$ cat src/rtl/vga_sync_out.sv
// VGA timing generator: divides the system clock down to the pixel rate,
// runs the horizontal/vertical raster counters and produces registered
// sync, colour and frame-tick outputs aligned one pixel period behind x/y.
module vga_sync_out #(
  parameter int CLK_DIV   = 4,
  parameter int H_DISPLAY = 640,
  parameter int H_FRONT   = 16,
  parameter int H_SYNC    = 96,
  parameter int H_BACK    = 48,
  parameter int V_DISPLAY = 480,
  parameter int V_FRONT   = 10,
  parameter int V_SYNC    = 2,
  parameter int V_BACK    = 33
) (
  input  logic        clk,
  input  logic        reset,
  input  logic [11:0] colour,
  output logic        hsync,
  output logic        vsync,
  output logic [11:0] vga,
  output logic [9:0]  x,
  output logic [9:0]  y,
  output logic        video_on,
  output logic        pixel_tick,
  output logic        frame_tick
);

  localparam int H_TOTAL = H_DISPLAY + H_FRONT + H_SYNC + H_BACK;
  localparam int V_TOTAL = V_DISPLAY + V_FRONT + V_SYNC + V_BACK;
  localparam int DIV_W   = (CLK_DIV > 1) ? $clog2(CLK_DIV) : 1;

  localparam logic [DIV_W-1:0] DIV_LAST = DIV_W'(CLK_DIV - 1);
  localparam logic [DIV_W-1:0] DIV_ONE  = DIV_W'(1);

  localparam logic [9:0] H_LAST   = 10'(H_TOTAL - 1);
  localparam logic [9:0] V_LAST   = 10'(V_TOTAL - 1);
  localparam logic [9:0] H_VIS    = 10'(H_DISPLAY);
  localparam logic [9:0] V_VIS    = 10'(V_DISPLAY);
  localparam logic [9:0] HS_START = 10'(H_DISPLAY + H_FRONT);
  localparam logic [9:0] HS_END   = 10'(H_DISPLAY + H_FRONT + H_SYNC - 1);
  localparam logic [9:0] VS_START = 10'(V_DISPLAY + V_FRONT);
  localparam logic [9:0] VS_END   = 10'(V_DISPLAY + V_FRONT + V_SYNC - 1);
  localparam logic [9:0] V_FT     = 10'(V_DISPLAY - 1);

  logic [DIV_W-1:0] div_r;
  logic [9:0]       h_cnt_r;
  logic [9:0]       v_cnt_r;
  logic [9:0]       h_next_s;
  logic [9:0]       v_next_s;
  logic             pixel_tick_s;
  logic             video_on_s;
  logic             hsync_next_s;
  logic             vsync_next_s;
  logic             hsync_r;
  logic             vsync_r;
  logic [11:0]      vga_r;
  logic             frame_tick_r;

  assign pixel_tick_s = (div_r == DIV_LAST);
  assign video_on_s   = (h_cnt_r < H_VIS) && (v_cnt_r < V_VIS);

  // Clock divider: free-running 0..CLK_DIV-1, one pixel_tick per wrap.
  always_ff @(posedge clk or posedge reset) begin
    if (reset) begin
      div_r <= '0;
    end else if (pixel_tick_s) begin
      div_r <= '0;
    end else begin
      div_r <= div_r + DIV_ONE;
    end
  end

  // Next raster position, including the single-step bottom-right wrap to (0,0).
  always_comb begin
    h_next_s = h_cnt_r;
    v_next_s = v_cnt_r;
    if (h_cnt_r == H_LAST) begin
      h_next_s = 10'd0;
      if (v_cnt_r == V_LAST) begin
        v_next_s = 10'd0;
      end else begin
        v_next_s = v_cnt_r + 10'd1;
      end
    end else begin
      h_next_s = h_cnt_r + 10'd1;
    end
  end

  // Sync pulse decode for the pixel currently addressed by the counters.
  always_comb begin
    hsync_next_s = 1'b1;
    vsync_next_s = 1'b1;
    if ((h_cnt_r >= HS_START) && (h_cnt_r <= HS_END)) begin
      hsync_next_s = 1'b0;
    end else begin
      hsync_next_s = 1'b1;
    end
    if ((v_cnt_r >= VS_START) && (v_cnt_r <= VS_END)) begin
      vsync_next_s = 1'b0;
    end else begin
      vsync_next_s = 1'b1;
    end
  end

  // Raster counters advance only on pixel ticks.
  always_ff @(posedge clk or posedge reset) begin
    if (reset) begin
      h_cnt_r <= 10'd0;
      v_cnt_r <= 10'd0;
    end else if (pixel_tick_s) begin
      h_cnt_r <= h_next_s;
      v_cnt_r <= v_next_s;
    end else begin
      h_cnt_r <= h_cnt_r;
      v_cnt_r <= v_cnt_r;
    end
  end

  // Registered outputs: colour/sync latched once per pixel, frame pulse on entry to vblank.
  always_ff @(posedge clk or posedge reset) begin
    if (reset) begin
      hsync_r      <= 1'b1;
      vsync_r      <= 1'b1;
      vga_r        <= 12'h000;
      frame_tick_r <= 1'b0;
    end else begin
      frame_tick_r <= pixel_tick_s && (h_cnt_r == H_LAST) && (v_cnt_r == V_FT);
      if (pixel_tick_s) begin
        hsync_r <= hsync_next_s;
        vsync_r <= vsync_next_s;
        vga_r   <= video_on_s ? colour : 12'h000;
      end else begin
        hsync_r <= hsync_r;
        vsync_r <= vsync_r;
        vga_r   <= vga_r;
      end
    end
  end

  assign hsync      = hsync_r;
  assign vsync      = vsync_r;
  assign vga        = vga_r;
  assign x          = h_cnt_r;
  assign y          = v_cnt_r;
  assign video_on   = video_on_s;
  assign pixel_tick = pixel_tick_s;
  assign frame_tick = frame_tick_r;

endmodule

$ cat config.mk
export PLATFORM = ihp-sg13g2
export DESIGN_NAME = vga_sync_out
export DESIGN_NICKNAME = d
export VERILOG_FILES = /design/src/rtl/vga_sync_out.sv
export SDC_FILE = /design/constraint.sdc
export NUM_CORES = 1
export LEC_CHECK = 0
export ABC_AREA = 1
export BUFFER_PORTS_ARGS = -buffer_cell sg13g2_buf_4
export CORE_UTILIZATION = 24
export DETAILED_ROUTE_END_ITERATION = 8
export HOLD_SLACK_MARGIN = 0.12
export SETUP_SLACK_MARGIN = 0.4
export SLEW_MARGIN = 20
export SYNTH_ARGS = -nofsm -noshare
export SYNTH_HDL_FRONTEND = slang
export SYNTH_SLANG_ARGS = --single-unit
$ cat constraint.sdc
create_clock -name clk -period 1.1 [get_ports clk]
set_input_delay 0.11 -clock clk [delete_from_list [all_inputs] [get_ports clk]]
set_output_delay 0.11 -clock clk [all_outputs]
set_load 0.005 [all_outputs]
==> metrics.txt, run 1 <==
area share of the largest cell type after synthesis=0.556; Die X-Extent=152 um; Least-Margin Pin Slew=0.271 ns; Die ar.=0.0230 sq mm; Int Power=2240 uW; post-route setup slack=0.0399 ns; Mapped Nets=220; pwr dens=457 mW/mm^2; switching power=376 uW; RSZ-0062 raised after global routing=true; TritonRoute pass-1 iters=4; Via density=5.25; Synth Register Bits=37; Clock Root Buffer=buf_4; io pins=51; part of the power in registers=0.696; Post-Synthesis Mean Instance Area=15.8 sq um; power share of the clock group=0.259; Total Routing Usage GR=0.0473; Worst EP arrival=0.95 ns; TNS Setup=0 ns; synth-to-layout area growth=75.4%; Critical R2R Launch=x[7]$_DFFE_PP0P_; Max-Slew Margin vs Limit=0.892; wire per inst=23.6 um; Core Area=0.0132 sq mm; Slew Viols, Final=0; Yosys cell types=26; post-synthesis sequential area ratio=0.556; port bufs=50; Max Fclk=0.943 GHz; cts bufs inserted=9; Routed WL=8.57 mm; Hold Vio Cnt, Final=0; global-route wire length before repair=12.2 mm; Critical path origin=y[7]$_DFFE_PP0P_; Peak VDD IR=5590 uV; largest net degree at the start of global routing=9; Worst R2R Setup Slack=0.05 ns; nets@finish=372; Synth Cell Area=0.00326 sq mm; Gate Count Post-Synth=206; CTS tree=built; cells on worst reg2reg path=10; CTS sink count=37; Sw Ratio=0.144; H-Tree Depth=3; Vias=1,907; vias in the first global route=1,854; Crit Path Max Fanout=2; GRT Residual Overflow=0; routability cong.=0.492; most area-consuming cells after synthesis=dfrbpq_1 (56%), nand2_1 (11%), nand3_1 (6.7%), nor2_1 (4.5%), inv_1 (3.2%); critical path type=reg2out; Final setup viols=0; max-fanout violation count=0; fin crit share=0.964; Max Clock Skew=0.00909 ns; initial antenna violation count=0; Place WS=0.0284 ns; synth cell count leaders=nand2_1 (48), dfrbpq_1 (37), nand3_1 (24); reg2reg end=vga[4]$_DFFE_PP0P_; num rows=30; Logic pwr share=0.045; crit path capture type=primary output; Top FF cell, synth=dfrbpq_1; top-count cell post-synth=nand2_1; diode count=0; crit path launch type=flop; hpwl dp=5.39 mm; Reg clk slew, reported paths=0.05 ns; die height=152 um; leakage power=0.523 uW; Initial Util=0.248; cell taking the most area after synthesis=dfrbpq_1; fin crit period=1.06 ns; ratio of cells with drive above 1 in the final layout=0.421; # DRC=0; Well Taps=0; HP Class=in2async; antenna-violating nets left=0; Max Cap Violations=0; Worst Setup EP=video_on; status=completed; YS warnings=1; Worst EP required=0.99 ns; CTS max path bufs=2; DRT iter0 DRCs=137; clock latency on the worst-skew pair=0.23 ns
layout make-up:
type                            instances  area (sq um)
Multi-Input combinational cell        143          1390
Inverter                               20           125
Timing Repair Buffer                  147          2180
Clock inverter                          3          16.3
Clock buffer                           13           160
Sequential cell                        37          1850
Fill cell                             786          7450
routing by layer:
metal	track usage	wire length, um	vias to the layer above
Metal5	0	0	-
Metal4	0	350	0
Metal3	0.0725	3450	49
Metal2	0.123	4770	859
Metal1	-	-	999
repair_timing:
action                     4_1_cts  5_1_grt
gates resized for setup         54       66
pin swaps                       17       23
hold buffers                    14        0
hold endpoints to repair        14        0
gates cloned                     0        0
setup endpoints to repair       47       54
setup buffers                   35       27
metrics by stage:
stage                     std cells  hold WS, ns  total power [uW]   util  area, sq um
after CTS                       336        0.198              2630  0.380         5010
after global placement          271        0.270              1920  0.312         4110
after global routing            363        0.206              2710  0.434         5720
after detailed placement        271        0.278              1920  0.312         4110
final                           363        0.205              2610  0.434         5720
after floorplan                 206        0.211              1860      -         3320
cell usage in the layout (no fill, tap or decap), types with 3 or more instances in the layout:
master         synthesis  routed
a21oi_2                0       3
buf_1                  3      51
buf_16                 0       4
buf_2                  1      11
buf_4                  1      47
buf_8                  1      33
dfrbpq_1              37      17
dfrbpq_2               0      20
dlygate4sd3_1          0      14
inv_1                 19      18
inv_2                  0       3
nand2_1               48      39
nand2_2                1      10
nand3_1               24      24
nand4_1                3       3
nor2_1                20      12
nor2_2                 2      10
nor2b_1                6       4
nor3_2                 2       7
o21ai_1                7       7
xnor2_1                7       7
xor2_1                 3       3
how the worst min path moves through the flow:
stage	to	depth (start not counted)
detailed placement	div_r[1]$_DFF_PP0_	1
global placement	div_r[0]$_DFF_PP0_	1
finish	div_r[1]$_DFF_PP0_	3
CTS	div_r[1]$_DFF_PP0_	3
global route	div_r[1]$_DFF_PP0_	3
floorplan	vga[0]$_DFFE_PP0P_	2
registers in the layout (all words and copies together), names as in the netlist:
name / flops
div_r: 2
x: 10
vga: 12
hsync: 1
vsync: 1
frame_tick: 1
y: 10
power groups by stage:
| stage | clock network [uW] | logic (uW) | registers, uW |
|---|---|---|---|
| floorplan | 0 | 22.7 | 1840 |
| global placement | 0 | 86.1 | 1840 |
| detailed placement | 0 | 87.6 | 1840 |
| CTS | 690 | 120 | 1820 |
| global route | 767 | 128 | 1820 |
| finish | 677 | 118 | 1820 |
worst max-delay path: stages (launching register included):
cell	delay, ns
dfrbpq_2	0.20
nand2_2	0.06
inv_2	0.03
nand4_1	0.13
and2_2	0.15
buf_8	0.08
buf_8	0.07
logic make-up after synthesis:
| kind of cell | Yosys count | share of synthesized area |
|---|---|---|
| simple gates | 120 | 0.306 |
| compound gates | 13 | 0.0373 |
| buf+inv | 26 | 0.0562 |
| flops | 37 | 0.556 |
| xor+xnor | 10 | 0.0445 |
No activity file was read; power rests on OpenSTA's default activity.
==> inputs of run 2 (changes only) <==
- SKIP_LAST_GASP: not set -> 1
- clock period: 1.1 -> 1.4 ns (I/O delays scaled with it)
==> metrics.txt, run 2 (synthesis results as in run 1) <==
Die X-Extent=152 um (unchanged); Vias=1,717 (-10%); Logic pwr share=0.045 (about the same); leakage power=0.557 uW (+6.6%); CTS tree=built; fin crit share=0.775; cts bufs inserted=9 (unchanged); Metal2 WL=4.21 mm (-12%); slowest cell on the critical path=dfrbpq_2; Pwr Total=2000 uW (-23%); # DRC=0 (unchanged); Metal3 WL=3.23 mm (-6.3%); post-route setup slack=0.315 ns (+0.275 ns); Sw Ratio=0.140 (-0.00445); Initial Util=0.248 (unchanged); ratio of cells with drive above 1 in the final layout=0.358 (-0.0630); Final Util=0.364 (-0.0705); max-fanout violation count=0 (unchanged); Hold Vio Cnt, Final=0 (unchanged); pwr dens=418 mW/mm^2 (-8.5%); critical path type=reg2out; status=completed; Routed WL=7.58 mm (-12%); Worst EP arrival=0.94 ns (about the same); global-route wire length before repair=11.0 mm (-9.2%); Critical R2R Launch=x[1]$_DFFE_PP0P_; DRT iter0 DRCs=80 (-42%); Int Power=1720 uW (-23%); clock latency on the worst-skew pair=0.22 ns (about the same); crit path launch type=flop; wire per inst=23.8 um (+0.93%); Total Routing Usage GR=0.0438 (-0.00346); TNS Setup=0 ns (unchanged); Place WS=0.225 ns (+0.197 ns); num rows=30 (unchanged); max reg flops=12 (unchanged); TritonRoute pass-1 iters=4 (unchanged); GRT Residual Overflow=0 (unchanged); Max-Slew Margin vs Limit=0.898 (+0.00626); CP peak stage delay=0.20 ns (about the same); Crit Path Max Fanout=2 (unchanged); io pins=51 (unchanged); fin crit period=1.08 ns; Well Taps=0 (unchanged); CP dominant cell by count=buf_8; Via density=5.40 (+2.8%); most common cell after layout, fill and taps aside=buf_4; nets@finish=331 (-11%); port bufs=50 (unchanged); power share of the clock group=0.241 (-0.018); Reg clk slew, reported paths=0.04 ns (about the same); cells on worst reg2reg path=8 (-2); Critical Path, Cell by Cell=nand2_2 > inv_2 > nand4_1 > and2_2 > buf_8 > buf_8; part of the power in registers=0.714 (+0.018); RSZ-0062 raised after global routing=true; H-Tree Depth=3 (unchanged); Max Fclk=0.922 GHz; Max Cap Violations=0 (unchanged); routability cong.=0.509 (+3.6%); fill cell count=838 (+6.6%); reg2reg end=y[6]$_DFFE_PP0P_; CTS max path bufs=2 (unchanged); Final setup viols=0 (unchanged); synth-to-layout area growth=46.9%; WL Metal4=136 um (-61%); Clock Root Buffer=buf_4; hpwl dp=5.42 mm (+0.59%); CTS sink count=37 (unchanged); antenna-violating nets left=0 (unchanged); switching power=279 uW (-26%); Worst EP required=1.26 ns (+0.27 ns); initial antenna violation count=0 (unchanged); Max Clock Skew=0.00615 ns (-0.00294 ns); vias in the first global route=1,671 (-9.9%); Die ar.=0.0230 sq mm (unchanged); Worst R2R Setup Slack=0.36 ns (+0.31 ns); diode count=0 (unchanged); HP Class=in2async; die height=152 um (unchanged); crit path capture type=primary output; Core Area=0.0132 sq mm (unchanged); Slew Viols, Final=0 (unchanged); highest-count cells in the layout ignoring fill and taps=buf_4 (60), nand2_1 (41), buf_1 (29); Least-Margin Pin Slew=0.255 ns (-0.0157 ns); largest net degree at the start of global routing=9 (unchanged); WHS=0.250 ns (+0.0452 ns); Peak VDD IR=4640 uV (-17%)
## run 2: worst max path at each step
stage	startpoint	to	slack [ns]
6_report	y[6]$_DFFE_PP0P_	video_on	0.32
5_1_grt	y[6]$_DFFE_PP0P_	video_on	0.21
4_1_cts	y[7]$_DFFE_PP0P_	video_on	0.32
3_5_place_dp	x[0]$_DFFE_PP0P_	y[5]$_DFFE_PP0P_	0.23
3_3_place_gp	x[0]$_DFFE_PP0P_	y[5]$_DFFE_PP0P_	0.27
2_1_floorplan	reset	div_r[0]$_DFF_PP0_	0.41
## run 2: repair_timing
| item | in CTS | in global routing |
|---|---|---|
| setup buffers | 14 | 16 |
| endpoints found under the setup margin | 27 | 28 |
| hold buffers | 12 | 0 |
| gates resized for setup | 25 | 30 |
| endpoints found under the hold margin | 12 | 0 |
| pin swaps | 6 | 12 |
## run 2: cell type report
| cell class | count | area [sq um] | area share |
|---|---|---|---|
| clock inverters | 3 | 16.3 | 0.00341 |
| clock buffers | 9 | 131 | 0.0273 |
| flip-flops and latches | 37 | 1840 | 0.384 |
| repair buffers | 106 | 1350 | 0.281 |
| inverters | 20 | 118 | 0.0246 |
| multi-input cells | 143 | 1340 | 0.279 |
## run 2: per-layer routing
| metal | track usage | part of all wire | up-vias |
|---|---|---|---|
| Metal1 | - | - | 916 |
| Metal2 | 0.112 | 0.56 | 772 |
| Metal3 | 0.0687 | 0.43 | 29 |
| Metal4 | 0 | 0.018 | 0 |
| Metal5 | 0 | 0 | - |
## run 2: per-stage QoR
stage          area, sq um  cells
2_1_floorplan         3260    206
3_3_place_gp          4020    264
5_1_grt               4790    318
4_1_cts               4550    302
6_report              4790    318
3_5_place_dp          4020    264
## run 2: power groups by stage
stage	clock, uW	combinational [uW]	sequential (uW)
CTS	501	91.5	1430
global route	547	96.8	1430
detailed placement	0	69.3	1440
floorplan	0	17.7	1440
global placement	0	68.2	1440
finish	483	89.5	1430
## run 2: critical path: cells and delay by family (launching register included)
kind                   cells  cell delay [ns]
and+or+nand+nor            3             0.34
buffers and inverters      3             0.18
DFF                        1             0.20
==> inputs of run 3 (changes only) <==
- clock period: 1.4 -> 0.9 ns (I/O delays scaled with it)
==> metrics.txt, run 3 (synthesis results as in run 1) <==
nets@finish=395 (+19%); worst path buffer plus inverter count=5 (+2); CTS tree=built; Worst R2R Setup Slack=-0.15 ns (-0.51 ns); HP Class=in2reg; DRT iter0 DRCs=146 (+83%); switching power=455 uW (+63%); Metal2 WL=4.83 mm (+15%); Max Clock Skew=0.00912 ns (+0.00297 ns); cells on worst reg2reg path=10 (+2); Core Area=0.0132 sq mm (unchanged); CP dominant cell by count=buf_8; Slew Viols, Final=0 (unchanged); GRT Residual Overflow=0 (unchanged); most common cell after layout, fill and taps aside=buf_1; Final setup viols=32 (+32); Crit Path Max Fanout=7 (+5); max-fanout violation count=0 (unchanged); CTS max path bufs=2 (unchanged); TritonRoute pass-1 iters=4 (unchanged); crit path capture type=flop; largest net degree at the start of global routing=9 (unchanged); clock latency on the worst-skew pair=0.23 ns (about the same); Die X-Extent=152 um (unchanged); Reg clk slew, reported paths=0.04 ns (about the same); WL Metal4=159 um (+17%); leakage power=0.515 uW (-7.5%); CTS sink count=37 (unchanged); vias in the first global route=1,939 (+16%); dominant delay contributor by cell family on the critical path=simple AND/OR/NAND/NOR gates; Metal3 WL=3.45 mm (+6.9%); diode count=0 (unchanged); top sig layer=Metal4; Well Taps=0 (unchanged); pwr dens=545 mW/mm^2 (+30%); Via density=5.05 (-6.4%); max reg flops=12 (unchanged); cts bufs inserted=9 (unchanged); dpl cell area=0.00445 sq mm (+11%); Die ar.=0.0230 sq mm (unchanged); Routed WL=8.44 mm (+11%); post-route setup slack=-0.148 ns (-0.463 ns); Max-Slew Margin vs Limit=0.913 (+0.0149); global-route wire length before repair=12.5 mm (+14%); Critical R2R Launch=x[7]$_DFFE_PP0P_; Max Cap Violations=0 (unchanged); fin crit share=1.16; ratio of cells with drive above 1 in the final layout=0.439 (+0.0805); Worst EP arrival=1.16 ns (+0.22 ns); Max Fclk=0.954 GHz; CP peak stage delay=0.19 ns (about the same); Vias=1,945 (+13%); H-Tree Depth=3 (unchanged); reg2reg end=vga[7]$_DFFE_PP0P_; fin crit period=1.05 ns; Hold Vio Cnt, Final=0 (unchanged); Initial Util=0.248 (unchanged); Least-Margin Pin Slew=0.218 ns (-0.0374 ns); Peak VDD IR=8190 uV (+77%); hold_sp=colour[1]; wire per inst=21.9 um (-8.0%); Logic pwr share=0.046 (about the same); RSZ-0062 raised after global routing=true; Endpoint, Worst Hold=vga[1]$_DFFE_PP0P_; slowest cell on the critical path=dfrbpq_1; failing checks=setup timing; Place WS=-0.0895 ns (-0.315 ns); Pwr Total=3190 uW (+59%); part of the power in registers=0.702 (-0.012); # DRC=0 (unchanged); Total Routing Usage GR=0.0490 (+0.00517); synth-to-layout area growth=79.6%; antenna-violating nets left=0 (unchanged); port bufs=50 (unchanged); hpwl dp=5.74 mm (+5.8%); status=finished, violations left; Worst EP required=1.01 ns (-0.25 ns); num rows=30 (unchanged); Worst Hold Depth=3; die height=152 um (unchanged); crit path launch type=flop; power share of the clock group=0.253 (+0.012); routability cong.=0.504 (-1.1%); Sw Ratio=0.143 (+0.00300); post-route cell area=0.00586 sq mm (+22%); io pins=51 (unchanged); Clock Root Buffer=buf_4; Int Power=2740 uW (+59%); highest-count cells in the layout ignoring fill and taps=buf_1 (76), buf_8 (44), nand2_1 (41); critical path type=reg2reg; Critical Path, Cell by Cell=buf_2 > nand2_2 > inv_2 > nor3_2 > and2_2 > buf_8 > buf_1 > buf_8 > nand3_1 > nand2_1; initial antenna violation count=0 (unchanged)
## run 3: cell types whose count changed in the layout (fill, tap and decap cells not counted), moves of 3 or more
cell,delta
buf_1,+47
buf_8,+39
buf_4,-20
dfrbpq_1,-12
dfrbpq_2,+12
dlygate4sd3_1,-12
buf_2,+10
inv_1,-5
nor2_1,-4
nor2_2,+4
buf_16,+3
inv_2,+3
## run 3: stage by stage
| stage | hold slack [ns] | instances | setup TNS, ns | util |
|---|---|---|---|---|
| floorplan | 0.191 | 206 | -0.0383 | - |
| global placement | 0.261 | 313 | -0.920 | 0.338 |
| detailed placement | 0.260 | 313 | -1.20 | 0.338 |
| CTS | 0.0217 | 369 | -2.01 | 0.419 |
| global route | 0.00973 | 385 | -5.51 | 0.444 |
| finish | 0.0295 | 385 | -2.66 | 0.444 |
## run 3: layout make-up
cell class              instances  area [sq um]
clock buffers                  12           152
clock inverters                 3          16.3
fillers                       775          7320
inverters                      20           134
multi-input cells             143          1360
flip-flops and latches         37          1860
repair buffers                170          2330
## run 3: repair_timing
action,CTS,global route
gates resized for setup,94,37
setup buffers,41,16
endpoints found under the setup margin,73,73
pin swaps,14,10
gates cloned,0,0
endpoints found under the hold margin,15,15
## run 3: worst max-delay path by stage
| stage | startpoint | endpoint | slack [ns] | cells past startpoint |
|---|---|---|---|---|
| floorplan | x[0]$_DFFE_PP0P_ | frame_tick$_DFF_PP0_ | -0.02 | 7 |
| global placement | x[7]$_DFFE_PP0P_ | vga[7]$_DFFE_PP0P_ | -0.06 | 8 |
| detailed placement | x[1]$_DFFE_PP0P_ | y[6]$_DFFE_PP0P_ | -0.09 | 7 |
| CTS | y[7]$_DFFE_PP0P_ | video_on | -0.13 | 6 |
| global route | x[1]$_DFFE_PP0P_ | y[6]$_DFFE_PP0P_ | -0.25 | 8 |
| finish | x[7]$_DFFE_PP0P_ | vga[7]$_DFFE_PP0P_ | -0.15 | 10 |
## run 3: worst min-delay path, delay by kind of cell
kind	cells	cell delay, ns
simple gates	2	0.08
buf+inv	1	0.06
## run 3: metal layers
layer	vias up	global-route usage
Metal1	1043	-
Metal2	861	0.127
Metal3	41	0.0749
Metal4	0	0
Metal5	-	0
## run 3: power by group through the flow
stage | logic [uW] | registers (uW) | clock network [uW]
after floorplan | 28.2 | 2240 | 0
after global placement | 110 | 2240 | 0
after detailed placement | 111 | 2250 | 0
after CTS | 147 | 2240 | 829
after global routing | 159 | 2240 | 917
final | 145 | 2240 | 808
